$ cat config.mk
export PLATFORM = ihp-sg13g2
export DESIGN_NAME = button_pulse_conditioner
export DESIGN_NICKNAME = d
export VERILOG_FILES = /design/src/rtl/btn_pkg.sv /design/src/rtl/sync_2ff.sv /design/src/rtl/button_pulse_conditioner.sv
export SDC_FILE = /design/constraint.sdc
export NUM_CORES = 1
export LEC_CHECK = 0
export BUFFER_PORTS_ARGS = -buffer_cell sg13g2_buf_2
export CAP_MARGIN = 20
export CORE_AREA = 18 18 81 84
export CTS_CLUSTER_DIAMETER = 150
export DETAILED_ROUTE_END_ITERATION = 12
export DIE_AREA = 0 0 99 102
export PLACE_DENSITY = 0.75
export SYNTH_ARGS = -nofsm -noshare
export SYNTH_HDL_FRONTEND = slang
export SYNTH_HIERARCHICAL = 1
export SYNTH_SLANG_ARGS = --single-unit
export TNS_END_PERCENT = 50
$ cat constraint.sdc
create_clock -name clk -period 1.05 [get_ports clk]
set_input_delay 0.105 -clock clk [delete_from_list [all_inputs] [get_ports clk]]
set_output_delay 0.105 -clock clk [all_outputs]
set_load 0.005 [all_outputs]
$ cat src/rtl/btn_pkg.sv
// Shared types and defaults for the push-button conditioning blocks.
package btn_pkg;

  typedef enum logic [1:0] {
    IDLE,
    PRESS_WAIT,
    PRESSED,
    RELEASE_WAIT
  } btn_state_t;

  localparam int DEF_DEBOUNCE_CYCLES = 50_000;

  // Bits needed to hold 0..n-1, never less than one.
  function automatic int cnt_width(input int n);
    return (n <= 2) ? 1 : $clog2(n);
  endfunction

endpackage

$ cat src/rtl/sync_2ff.sv
// Two-flop synchronizer for a single asynchronous input; RST_VAL sets the
// level both flops take during reset.
module sync_2ff #(
  parameter logic RST_VAL = 1'b0
) (
  input  logic clk,
  input  logic rst,
  input  logic d,
  output logic q
);

  logic meta;

  // NOTE: sequential state uses non-blocking assignments so both flops sample
  // their inputs from the same edge and the chain really is two stages deep.
  always_ff @(posedge clk or posedge rst) begin
    if (rst) begin
      meta <= RST_VAL;
      q    <= RST_VAL;
    end else begin
      meta <= d;
      q    <= meta;
    end
  end

endmodule

$ cat src/rtl/button_pulse_conditioner.sv
// Debounces a raw push-button into a clean level plus one-cycle press/release
// strobes. Define BTN_AUTOREPEAT_EN to add held-button auto-repeat strobes.
module button_pulse_conditioner
  import btn_pkg::*;
#(
  parameter int DEBOUNCE_CYCLES = DEF_DEBOUNCE_CYCLES,
  parameter int BTN_ACTIVE_LOW  = 1,
  parameter int REPEAT_DELAY    = 25_000_000,
  parameter int REPEAT_PERIOD   = 5_000_000
) (
  input  logic clk,
  input  logic rst,
  input  logic btn_raw,
  output logic btn_level,
  output logic press_pulse,
  output logic release_pulse
);

  localparam int             CW       = cnt_width(DEBOUNCE_CYCLES);
  localparam logic [CW-1:0]  CNT_LAST = CW'(DEBOUNCE_CYCLES - 1);
  localparam logic           IDLE_RAW = (BTN_ACTIVE_LOW != 0);

  if (DEBOUNCE_CYCLES < 2 || REPEAT_DELAY < 1 || REPEAT_PERIOD < 1) begin : g_bad_param
    $error("button_pulse_conditioner: DEBOUNCE_CYCLES >= 2 and repeat timings >= 1 required");
  end

  logic raw_sync;
  logic act;

  sync_2ff #(.RST_VAL(IDLE_RAW)) u_sync (
    .clk (clk),
    .rst (rst),
    .d   (btn_raw),
    .q   (raw_sync)
  );

  assign act = raw_sync ^ IDLE_RAW;

  btn_state_t    state, state_next;
  logic [CW-1:0] cnt, cnt_next;
  logic          press_next, release_next;
  logic          rep_fire;

  // NOTE: every output of this block gets a default first, so no path can
  // leave a value unassigned and infer a latch.
  always_comb begin
    state_next   = state;
    cnt_next     = cnt;
    press_next   = 1'b0;
    release_next = 1'b0;
    unique case (state)
      IDLE: begin
        if (act) begin
          state_next = PRESS_WAIT;
          cnt_next   = '0;
        end
      end
      PRESS_WAIT: begin
        if (!act) begin
          state_next = IDLE;
          cnt_next   = '0;
        end else if (cnt == CNT_LAST) begin
          state_next = PRESSED;
          cnt_next   = '0;
          press_next = 1'b1;
        end else begin
          cnt_next = cnt + 1'b1;
        end
      end
      PRESSED: begin
        if (!act) begin
          state_next = RELEASE_WAIT;
          cnt_next   = '0;
        end
      end
      RELEASE_WAIT: begin
        if (act) begin
          state_next = PRESSED;
          cnt_next   = '0;
        end else if (cnt == CNT_LAST) begin
          state_next   = IDLE;
          cnt_next     = '0;
          release_next = 1'b1;
        end else begin
          cnt_next = cnt + 1'b1;
        end
      end
      default: begin
        state_next = IDLE;
        cnt_next   = '0;
      end
    endcase
  end

`ifdef BTN_AUTOREPEAT_EN
  localparam int             RCW       = cnt_width((REPEAT_DELAY > REPEAT_PERIOD) ?
                                                   REPEAT_DELAY : REPEAT_PERIOD);
  localparam logic [RCW-1:0] DELAY_LAST  = RCW'(REPEAT_DELAY - 1);
  localparam logic [RCW-1:0] PERIOD_LAST = RCW'(REPEAT_PERIOD - 1);

  logic [RCW-1:0] rep_cnt, rep_cnt_next;
  logic           repeating, repeating_next;

  // The first strobe waits REPEAT_DELAY; once repeating, each waits REPEAT_PERIOD.
  always_comb begin
    rep_cnt_next   = '0;
    repeating_next = 1'b0;
    rep_fire       = 1'b0;
    if (state == PRESSED && act) begin
      repeating_next = repeating;
      if (rep_cnt == (repeating ? PERIOD_LAST : DELAY_LAST)) begin
        rep_fire       = 1'b1;
        repeating_next = 1'b1;
      end else begin
        rep_cnt_next = rep_cnt + 1'b1;
      end
    end
  end

  always_ff @(posedge clk or posedge rst) begin
    if (rst) begin
      rep_cnt   <= '0;
      repeating <= 1'b0;
    end else begin
      rep_cnt   <= rep_cnt_next;
      repeating <= repeating_next;
    end
  end
`else
  assign rep_fire = 1'b0;
`endif

  always_ff @(posedge clk or posedge rst) begin
    if (rst) begin
      state         <= IDLE;
      cnt           <= '0;
      btn_level     <= 1'b0;
      press_pulse   <= 1'b0;
      release_pulse <= 1'b0;
    end else begin
      state         <= state_next;
      cnt           <= cnt_next;
      btn_level     <= (state_next == PRESSED) || (state_next == RELEASE_WAIT);
      press_pulse   <= press_next | rep_fire;
      release_pulse <= release_next;
    end
  end

endmodule
# Word level (Yosys, flattened, before mapping)

Index checks and enable logic that the tools add are counted.

Add/subtract/negate cells: 1
Reduce and logical (&&, ||, !) cells: 3
Mux-type cells: 18
Equality and inequality tests: 8

Operators by type and width:

| operator                                       | count |
|---|---|
| two-way mux 16 bit                             | 5 |
| case mux 16 bit (4 select lines)               | 1 |
| adder 16 x 1 -> 16 bit (second input constant) | 1 |
| == test 16 bit (second input constant)         | 1 |
| two-way mux 2 bit                              | 6 |
| == test 2 bit (second input constant)          | 4 |
| case mux 2 bit (4 select lines)                | 1 |
| two-way mux 1 bit                              | 5 |
| == test 2 x 1 -> 1 bit (second input constant) | 1 |
| logical NOT 2 bit                              | 1 |
| != test 2 x 1 -> 1 bit (second input constant) | 1 |
| != test 2 bit (second input constant)          | 1 |
| AND reduction 2 bit                            | 1 |
| logical OR 1 bit                               | 1 |

Output and inout port bits: 3
Word-level logic and storage cells: 37
Register bits after elaboration: 23
Bits of input ports: 3

# Depth between registers and ports, before layout

Gate-level depths: netlist of run 1.

Depth in word-level cells: 6
Mapped depth: 7
Gate-level depth less buffers: 6

# Hierarchy

The synthesis of run 1 kept the hierarchy.

Modules (own cells, without submodules):

| module                   | cells an instance | area each (um^2) | sequential area each (um^2) | times used |
|---|---|---|---|---|
| button_pulse_conditioner | 121               | 1908.7           | 979.8                       | 1 |
| sync_2ff                 | 5                 | 119.8            | 98.0                        | 1 |

# Worst setup path before layout of run 1

OpenSTA, ideal clock, no wires.

Path kind: register to register
Start point: register cnt[0]
End point: register btn_level
Period minus slack after synthesis: 1.155 ns
Arrival: 1.022 ns
Path slack: -0.105 ns
Cell stages (with the launch flop): 5
Setup time: 0.133 ns
Required time: 0.917 ns
Path buffers: 0
Cells stage by stage: dfrbpq_1 -> nand4_1 -> nor4_2 -> nand3_1 -> o21ai_1

Word-level cells in the longest chain between the ends: 6
Elaborated cells on any way between the ends: 9
Classes of those cells: eq/ne: 3; mux: 5; reduce/logical: 1

RTL lines:

| what                                        | RTL line                                                       | RTL |
|---|---|---|
| start: declaration                          | button_pulse_conditioner.sv:40                                 | `logic [CW-1:0] cnt, cnt_next;` |
| start signal: assignment                    | button_pulse_conditioner.sv:142                                | `cnt <= cnt_next;` |
| == test 16 bit *                            | button_pulse_conditioner.sv:62, button_pulse_conditioner.sv:80 |  |
| two-way mux 2 bit, on equally long branches | button_pulse_conditioner.sv:80, button_pulse_conditioner.sv:62 |  |
| two-way mux 2 bit, on equally long branches | button_pulse_conditioner.sv:77, button_pulse_conditioner.sv:59 |  |
| case mux 2 bit (4 select lines) *           | button_pulse_conditioner.sv:51                                 | `unique case (state)` |
| == test 2 bit                               | button_pulse_conditioner.sv:143                                | `btn_level <= (state_next == PRESSED) \|\| (state_next == RELEASE_WAIT);` |
| logical OR 1 bit *                          | button_pulse_conditioner.sv:143                                |  |
| end signal: assignment                      | button_pulse_conditioner.sv:143                                |  |
| end: declaration                            | button_pulse_conditioner.sv:14                                 | `output logic btn_level,` |

Mark *: on every way between the ends. The rest lies on a longest branch, timed or not.
A chain may end at the register's enable or synchronous reset.

# Final worst setup path of run 1

Ends and elaborated chain as after synthesis.

==> results.py, run 1 <==
metrics = {
    "worst_setup_path": {
        "crit_path_start": "cnt[0]",
        "critPathCapture": "btn_level",
        "arrival_ns": 1.17,
        "critPathRequiredTime_ns": 1.12,
        "timing.rr.end": "btn_level",
        "worstPathMaxFanout": 3,
        "rrSetupSlack_ns": -0.05,
        "cp-end-kind": "flop",
        "rr_worst_depth": 7,
        "crit_type": "reg -> reg",
        "worstSetupStartpointType": "flop",
        "reg2reg_from": "cnt[0]",
    },
    "timing": {
        "tns_ns": -0.0992,
        "maxSlewViolCount": 0,
        "fin_hold_ws_ns": 0.117,
        "relSlewSlack": 0.909,
        "fin_skew_ns": 0.0103,
        "max_freq_mhz": 911,
        "drv_fanout": 0,
        "hold_viol": 0,
        "min_period_over_period": 1.05,
        "setup_viol": 5,
        "worst_pin_slew_ns": 0.228,
        "fin_ws_ns": -0.0483,
        "rsz0062_at_grt": "yes",
        "min_period_ns": 1.10,
    },
    "placement": {
        "hpwlAfterDp_um": 2470,
        "port_buffers": 5,
        "dp_slack_ns": -0.0394,
        "routabilityCongestion": 0.436,
    },
    "clock_tree": {
        "clkTransAtPathRegs_ns": 0.07,
        "htree_levels": 2,
        "cts.sinks": 22,
        "cts_root_buf": "buf_2",
        "clk_latency_ns": 0.19,
        "numCtsBuffers": 5,
        "cts_tree": "built",
        "cts.path.max_buffers": 2,
    },
    "yosys": {
        "syn_area_um2": 2030,
        "ys_seq_elements": 22,
        "synthTopCellsByArea": "dfrbpq_1 (53%), o21ai_1 (8.9%), nand2_1 (7.2%), nand4_1 (3.8%), a21oi_1 (3.6%)",
        "ys.warnings.count": 4,
        "synth_top_area_frac": 0.531,
        "synth_area_per_cell_um2": 16.1,
        "ys_seq_area_frac": 0.531,
        "yosysTopAreaCell": "dfrbpq_1",
        "syn-num-nets": 129,
        "synth_cell_types": 24,
        "synth_cells": 126,
    },
    "power": {
        "pwr-share-comb": 0.047,
        "finalPower_mw": 1.48,
        "p_seq_frac": 0.769,
        "power.internal_mw": 1.26,
        "clkPwrFrac": 0.183,
        "power_density_nw_per_um2": 610,
        "p_sw_frac": 0.147,
        "ir_drop_v": 0.00481,
        "p_leak_nw": 111,
        "switching_power_mw": 0.217,
    },
    "floorplanning": {
        "die_w_um": 99,
        "die_area_um2": 10100,
        "rows": 17,
        "fp.coreArea_um2": 4010,
        "io_pins": 6,
        "die_y_um": 102,
        "start_util": 0.506,
        "taps": 0,
    },
    "drt": {
        "drc": 0,
        "dr.pass1.iters": 4,
        "routed-via-count": 1021,
        "viasPerCell": 6.19,
        "drtAntennaViolNets": 0,
        "routed_wl_um": 3350,
        "drtIter0Drc": 81,
        "wl_per_cell_um": 20.3,
    },
    "job": {
        "drv_cap": 0,
    },
    "global_routing": {
        "grt_pass1_vias": 961,
        "grt.total_usage": 0.0490,
        "grt-ovfl-total": 0,
        "grt_max_degree": 9,
        "grt_pass1_wl_um": 5540,
        "antenna_found_initial": 0,
    },
    "final_layout": {
        "area_growth_pct": 19.5,
        "layout-drive-gt1-share": 0.230,
        "antenna_cells": 0,
        "fin_nets": 168,
        "nFillCells": 212,
        "postLayoutCoreUtil": 0.605,
        "final_cell_mix": "nand2_1 (20), o21ai_1 (20), buf_1 (19)",
    },
    "run_status": {
        "violations": "negative setup slack",
        "status": "complete, but fails checks",
    },
    "worst_hold_path": {
        "worstHoldPathType": "in -> async",
    },
}
worst max-delay path, cell delays in order (launching register included):
cell and delay [ns]:
dfrbpq_2 0.20, nand4_1 0.16, buf_1 0.11, nor4_2 0.14
nand3_1 0.14, buf_1 0.12, nand2_1 0.06, o21ai_1 0.05
Yosys cell counts (all sizes together):
cell    instances
a21oi           9
nand2          20
nor3            3
buf             3
a21o            1
inv             8
nand4           7
nor4            4
nor2b           4
and4            1
and3            1
nand3           6
nor2            7
xor2            1
or2             2
o21ai          20
and2            2
or3             1
nand2b          3
dfrbpq         22
xnor2           1
worst min-delay path by stage:
stage,end,slack [ns],depth (start not counted)
floorplan,u_sync/meta,0.15,1
global placement,u_sync/q,0.18,0
detailed placement,u_sync/q,0.19,0
finish,u_sync/meta,0.12,2
CTS,u_sync/meta,0.002,2
global route,u_sync/meta,0.09,2
layer usage:
| metal | up-vias | global-route usage | wire [µm] |
|---|---|---|---|
| Metal5 | - | 0 | 0 |
| Metal1 | 531 | - | - |
| Metal3 | 36 | 0.0695 | 1230 |
| Metal4 | 0 | 0 | 187 |
| Metal2 | 454 | 0.133 | 1930 |
flip-flops by register name (all words and copies together), names as in the netlist:
name and count:
release_pulse 1, u_sync/q 1, state 1, u_sync/meta 1
press_pulse 1, btn_level 1, cnt 16
final cells by class:
| cell class | count | area, µm² | area share |
|---|---|---|---|
| multi-input combinational | 93 | 914 | 0.377 |
| clock buffer | 5 | 45.4 | 0.0187 |
| clock inverter | 2 | 10.9 | 0.00449 |
| sequential | 22 | 1090 | 0.449 |
| timing repair buffer | 35 | 316 | 0.130 |
| inverter | 8 | 49.0 | 0.0202 |
stage by stage:
step                      instance area [µm²]  std cells
after global routing                     2420        165
after floorplan                          2050        126
after detailed placement                 2270        152
after global placement                   2270        152
after CTS                                2370        162
final                                    2420        165
power groups by stage:
stage          clock [mW]  combinational (mW)  sequential [mW]
3_5_place_dp            0              0.0605             1.16
2_1_floorplan           0              0.0350             1.16
4_1_cts             0.279              0.0609             1.14
3_3_place_gp            0              0.0589             1.16
6_report            0.271              0.0702             1.14
5_1_grt             0.318              0.0769             1.13
repair_timing:
item,4_1_cts,5_1_grt
setup buffers,3,2
pin swaps,3,3
gates resized for setup,3,4
endpoints found under the setup margin,9,20
hold endpoints to repair,0,1
hold buffers,0,1
logic make-up after synthesis:
group	share of synthesized area
simple gates	0.281
compound gates	0.139
flops	0.531
buf+inv	0.0349
xor+xnor	0.0143
(Power assumes the default switching activity.)
==> run 2: changes to the inputs <==
==> constraint.sdc (replaced) <==
create_clock -name clk -period 1.05 [get_ports clk]
set_input_delay 0.0525 -clock clk [delete_from_list [all_inputs] [get_ports clk]]
set_output_delay 0.0525 -clock clk [all_outputs]
set_load 0.005 [all_outputs]
==> run 2 against run 1 <==
  * The flow still finishes with violations (negative setup slack)
  * Flip-flop and latch count is the same
  * Clock power is essentially flat
  * Final area unchanged
  * Non-clock buffer count stayed put
  * Maximum frequency hardly changed
  * Clock skew hardly changed
  * Core utilization did not move
  * Final cell count unchanged
  * Sequential share of layout area stayed put
  * Combinational power hardly changed
==> results.py, run 2 (synthesis gave the netlist of run 1 again) <==
metrics = {
    "floorplanning": {
        "die_y_um": 102,
        "rows": 17,
        "io_pins": 6,
        "fp.coreArea_um2": 4010,
        "taps": 0,
        "start_util": 0.506,
        "die_area_um2": 10100,
        "die_w_um": 99,
    },
    "global_routing": {
        "grt_pass1_vias": 966,
        "grt-ovfl-total": 0,
        "grt_max_degree": 9,
        "antenna_found_initial": 0,
        "grt.total_usage": 0.0493,
        "grt_pass1_wl_um": 5570,
    },
    "worst_setup_path": {
        "critPathRequiredTime_ns": 1.12,
        "worst_path_largest_cell_delay_ns": 0.20,
        "reg2reg_from": "cnt[0]",
        "cpLargestDelayFamily": "simple AND/OR/NAND/NOR gates",
        "worstPathMaxFanout": 3,
        "cp-end-kind": "flop",
        "worstSetupStartpointType": "flop",
        "crit_path_start": "cnt[0]",
        "crit_buf_inv": 2,
        "arrival_ns": 1.17,
        "path_cells": "nand4_1 > buf_1 > nor4_2 > nand3_1 > buf_1 > nand2_1 > o21ai_1",
        "crit_top_cell": "buf_1",
        "slowest_stage": "dfrbpq_2",
        "crit_type": "reg -> reg",
    },
    "drt": {
        "routed_wl_um": 3360,
        "viasPerCell": 6.28,
        "dr.pass1.iters": 4,
        "wl_per_cell_um": 20.4,
        "routed-via-count": 1037,
        "drc": 0,
        "drtAntennaViolNets": 0,
        "drtIter0Drc": 77,
    },
    "final_layout": {
        "final_cell_mix": "nand2_1 (20), o21ai_1 (20), buf_1 (19)",
        "regArea_um2": 1090,
        "nFillCells": 212,
        "top_register": "cnt",
        "multi_input_area_um2": 914,
        "fin_area_um2": 2420,
        "largest_register_ffs": 16,
        "area_growth_pct": 19.5,
        "layout-drive-gt1-share": 0.230,
        "fin_nets": 168,
        "antenna_cells": 0,
    },
    "power": {
        "p_leak_nw": 111,
        "power_density_nw_per_um2": 610,
        "ir_drop_v": 0.00481,
    },
    "timing": {
        "setup_viol": 6,
        "drv_fanout": 0,
        "relSlewSlack": 0.908,
        "min_period_ns": 1.10,
        "min_period_over_period": 1.05,
        "fin_hold_ws_ns": 0.0643,
        "worst_pin_slew_ns": 0.230,
        "fin_ws_ns": -0.0489,
        "rsz0062_at_grt": "yes",
        "maxSlewViolCount": 0,
        "hold_viol": 0,
        "max_freq_mhz": 910,
        "fin_skew_ns": 0.0101,
    },
    "clock_tree": {
        "cts_tree": "built",
        "clk_latency_ns": 0.19,
        "cts.sinks": 22,
        "cts_root_buf": "buf_2",
        "cts.path.max_buffers": 2,
        "clkTransAtPathRegs_ns": 0.07,
        "htree_levels": 2,
        "numCtsBuffers": 5,
    },
    "placement": {
        "hpwlAfterDp_um": 2470,
        "routabilityCongestion": 0.436,
        "place_area_um2": 2270,
        "port_buffers": 5,
    },
    "run_status": {
        "violations": "negative setup slack",
        "status": "complete, but fails checks",
    },
    "job": {
        "drv_cap": 0,
    },
    "worst_hold_path": {
        "worstHoldPathType": "in -> async",
    },
}
==> run 2: cell counts in the layout (fill, tap and decap cells not counted) <==
Identical to the previous run, type by type.
==> run 2: per-layer routing <==
layer | global-route usage | routed length (µm) | part of all wire | vias up
Metal2 | 0.134 | 1920 | 0.57 | 468
Metal3 | 0.0699 | 1250 | 0.37 | 38
Metal1 | - | - | - | 531
Metal4 | 0 | 197 | 0.059 | 0
Metal5 | 0 | 0 | 0 | -
==> run 2: final timing paths <==
path | end | cells past startpoint | slack (ns)
hold reg to reg | u_sync/q | 0 | 0.20
setup reg to reg | btn_level | 7 | -0.05
hold / removal | u_sync/meta | 2 | 0.06
min in group clk | u_sync/q | 0 | 0.20
setup / recovery | btn_level | 7 | -0.05
max in group asynchronous | cnt[11] | 3 | 0.62
==> run 2: cell type report <==
cell class	count	area share
timing repair buffer	35	0.130
sequential	22	0.449
multi-input combinational	93	0.377
inverter	8	0.0202
clock buffer	5	0.0187
clock inverter	2	0.00449
==> run 2: power by group <==
part	internal, mW	switching (mW)
Combinational	0.0265	0.0437
Sequential	1.13	0.00355
Clock	0.101	0.170
Total	1.26	0.217
==> run 2: metrics by stage <==
| step | utilization | setup WS (ns) | total power [mW] | cells | TNS [ns] |
|---|---|---|---|---|---|
| floorplan | - | -0.0536 | 1.20 | 126 | -0.350 |
| global placement | 0.567 | -0.00369 | 1.22 | 152 | -0.00709 |
| detailed placement | 0.567 | -0.0394 | 1.22 | 152 | -0.0810 |
| CTS | 0.594 | -0.0164 | 1.48 | 163 | -0.0303 |
| global route | 0.605 | -0.183 | 1.53 | 165 | -1.77 |
| finish | 0.605 | -0.0489 | 1.48 | 165 | -0.105 |
==> run 2: repair_timing <==
item	CTS	global route
cloned	0	0
setup buffers	3	2
pin swaps	3	3
gates resized for setup	3	4
setup endpoints to repair	9	20
hold endpoints to repair	1	0
hold buffers	1	0
==> run 3: changes to the inputs <==
==> constraint.sdc (replaced) <==
create_clock -name clk -period 1.05 [get_ports clk]
set_input_delay 0.315 -clock clk [delete_from_list [all_inputs] [get_ports clk]]
set_output_delay 0.315 -clock clk [all_outputs]
set_load 0.005 [all_outputs]
==> run 3 against run 2 <==
  * The run still ends with negative setup slack unresolved
  * Maximum frequency down 3.3%
  * Flip-flop and latch count stayed put
  * Global-route usage increased by 0.33 points
  * Sequential share of layout area fell by 2.2 points
  * Die area is the same
  * Combinational power increased by 12%
  * Count of clock-buffer cells in the layout unchanged
  * Setup slack lost 0.038 ns
  * Non-clock buffer count up 10
  * Sequential power about the same
  * Critical path type unchanged
==> results.py, run 3 (synthesis gave the netlist of run 1 again) <==
metrics = {
    "power": {
        "p_sw_frac": 0.156,
        "power_density_nw_per_um2": 587,
        "power.internal_mw": 1.26,
        "p_leak_nw": 107,
        "pwr-share-comb": 0.052,
        "switching_power_mw": 0.234,
        "clkPwrFrac": 0.189,
        "ir_drop_v": 0.00444,
        "p_seq_frac": 0.759,
    },
    "worst_setup_path": {
        "critPathRequiredTime_ns": 1.12,
        "slowest_stage": "dfrbpq_2",
        "cp-end-kind": "flop",
        "path_cells": "nand4_1 > buf_2 > buf_1 > nor3_2 > buf_1 > nand4_1 > nand2_1",
        "cpLargestDelayFamily": "simple AND/OR/NAND/NOR gates",
        "timing.rr.end": "cnt[11]",
        "worstSetupStartpointType": "flop",
        "reg2reg_from": "cnt[2]",
        "rrSetupSlack_ns": -0.09,
        "crit_path_start": "cnt[2]",
        "arrival_ns": 1.21,
        "crit_buf_inv": 3,
        "worstPathMaxFanout": 4,
        "worst_path_largest_cell_delay_ns": 0.21,
        "rr_worst_depth": 7,
        "crit_type": "reg -> reg",
    },
    "worst_hold_path": {
        "hold_start": "u_sync/meta",
        "worstHoldPathType": "reg -> reg",
        "holdPathStages": 0,
        "min_to": "u_sync/q",
    },
    "placement": {
        "placedCellCount": 152,
        "dp_slack_ns": -0.0331,
        "port_buffers": 5,
        "routabilityCongestion": 0.436,
        "hpwlAfterDp_um": 2570,
    },
    "floorplanning": {
        "io_pins": 6,
        "die_w_um": 99,
        "die_area_um2": 10100,
        "rows": 17,
        "taps": 0,
        "fp.coreArea_um2": 4010,
        "die_y_um": 102,
        "start_util": 0.506,
    },
    "clock_tree": {
        "numCtsBuffers": 5,
        "clk_latency_ns": 0.20,
        "cts_root_buf": "buf_2",
        "clkTransAtPathRegs_ns": 0.08,
        "cts.sinks": 22,
        "cts.path.max_buffers": 2,
        "htree_levels": 2,
        "cts_tree": "built",
    },
    "job": {
        "drv_cap": 0,
    },
    "timing": {
        "worst_pin_slew_ns": 0.247,
        "rsz0062_at_grt": "yes",
        "drv_fanout": 0,
        "maxSlewViolCount": 0,
        "min_period_ns": 1.14,
        "max_freq_mhz": 880,
        "setup_viol": 7,
        "hold_viol": 0,
        "relSlewSlack": 0.902,
        "min_period_over_period": 1.08,
        "fin_hold_ws_ns": 0.202,
        "fin_skew_ns": 0.0177,
        "fin_ws_ns": -0.0867,
    },
    "run_status": {
        "status": "complete, but fails checks",
        "violations": "negative setup slack",
    },
    "final_layout": {
        "stdcell_count": 175,
        "final_common_cell": "buf_1",
        "largest_register_ffs": 16,
        "final_cell_mix": "buf_1 (26), o21ai_1 (20), buf_2 (20)",
        "area_growth_pct": 25.8,
        "top_register": "cnt",
        "antenna_cells": 0,
        "fin_nets": 178,
        "postLayoutCoreUtil": 0.637,
        "layout-drive-gt1-share": 0.309,
    },
    "global_routing": {
        "grt-ovfl-total": 0,
        "grt_pass1_wl_um": 5910,
        "grt_max_degree": 9,
        "grt_use_metal2": 0.136,
        "grt_use_metal3": 0.0732,
        "top_usage_layer": "Metal2",
        "use_metal4": 0.00846,
        "grt.total_usage": 0.0527,
        "antenna_found_initial": 0,
        "grt_pass1_vias": 1065,
    },
    "drt": {
        "drc": 0,
        "drtAntennaViolNets": 0,
        "routed-via-count": 1107,
        "wl_per_cell_um": 22.7,
        "viasPerCell": 6.33,
        "routed_wl_um": 3980,
        "drtIter0Drc": 77,
        "dr.pass1.iters": 4,
    },
}
## run 3: cell count changes in the layout (fill, tap and decap cells not counted), moves of 2 or more
cell     before  now
buf_2        17   20
buf_1        19   26
nand2_1      20   17
nand2_2       0    3
a21oi_2       4    6
nor2_1        7    5
nor2_2        0    2
a21oi_1       5    3
## run 3: cell type report
cell class	count	area, µm²
clock buffers	5	45.4
fillers	193	1460
flip-flops and latches	22	1090
multi-input cells	93	956
inverters	8	49.0
clock inverters	2	10.9
repair buffers	45	401
## run 3: worst max-delay path by stage
stage                      to  depth (start not counted)
floorplan           btn_level                          4
global placement      cnt[14]                          6
detailed placement    cnt[14]                          6
CTS                   cnt[14]                          6
global route          cnt[12]                          8
finish                cnt[11]                          7
## run 3: repair_timing
item,4_1_cts,5_1_grt
hold buffers,0,0
gates cloned,0,0
gates resized for setup,4,22
pin swaps,8,16
setup endpoints to repair,9,20
setup buffers,10,7
## run 3: layer usage
metal | routed length [µm] | up-vias
Metal1 | - | 552
Metal2 | 2250 | 502
Metal3 | 1410 | 53
Metal4 | 325 | 0
Metal5 | 0 | -
## run 3: worst register-to-register path, stage by stage (launching register included)
cell	delay (ns)
dfrbpq_2	0.21
nand4_1	0.13
buf_2	0.12
buf_1	0.08
nor3_2	0.17
buf_1	0.12
nand4_1	0.11
nand2_1	0.06
## run 3: power by group through the flow
stage	Clock (mW)	Sequential [mW]	Combinational [mW]
finish	0.283	1.14	0.0784
CTS	0.286	1.14	0.0642
floorplan	0	1.16	0.0350
detailed placement	0	1.16	0.0616
global placement	0	1.16	0.0601
global route	0.323	1.13	0.0856
## run 3: stage by stage
stage          total power [mW]  setup TNS, ns  cell area, µm²
2_1_floorplan              1.20         -0.350            2050
3_3_place_gp               1.22              0            2270
3_5_place_dp               1.22        -0.0488            2270
4_1_cts                    1.49        -0.0607            2420
5_1_grt                    1.54          -1.39            2550
6_report                   1.50         -0.248            2550
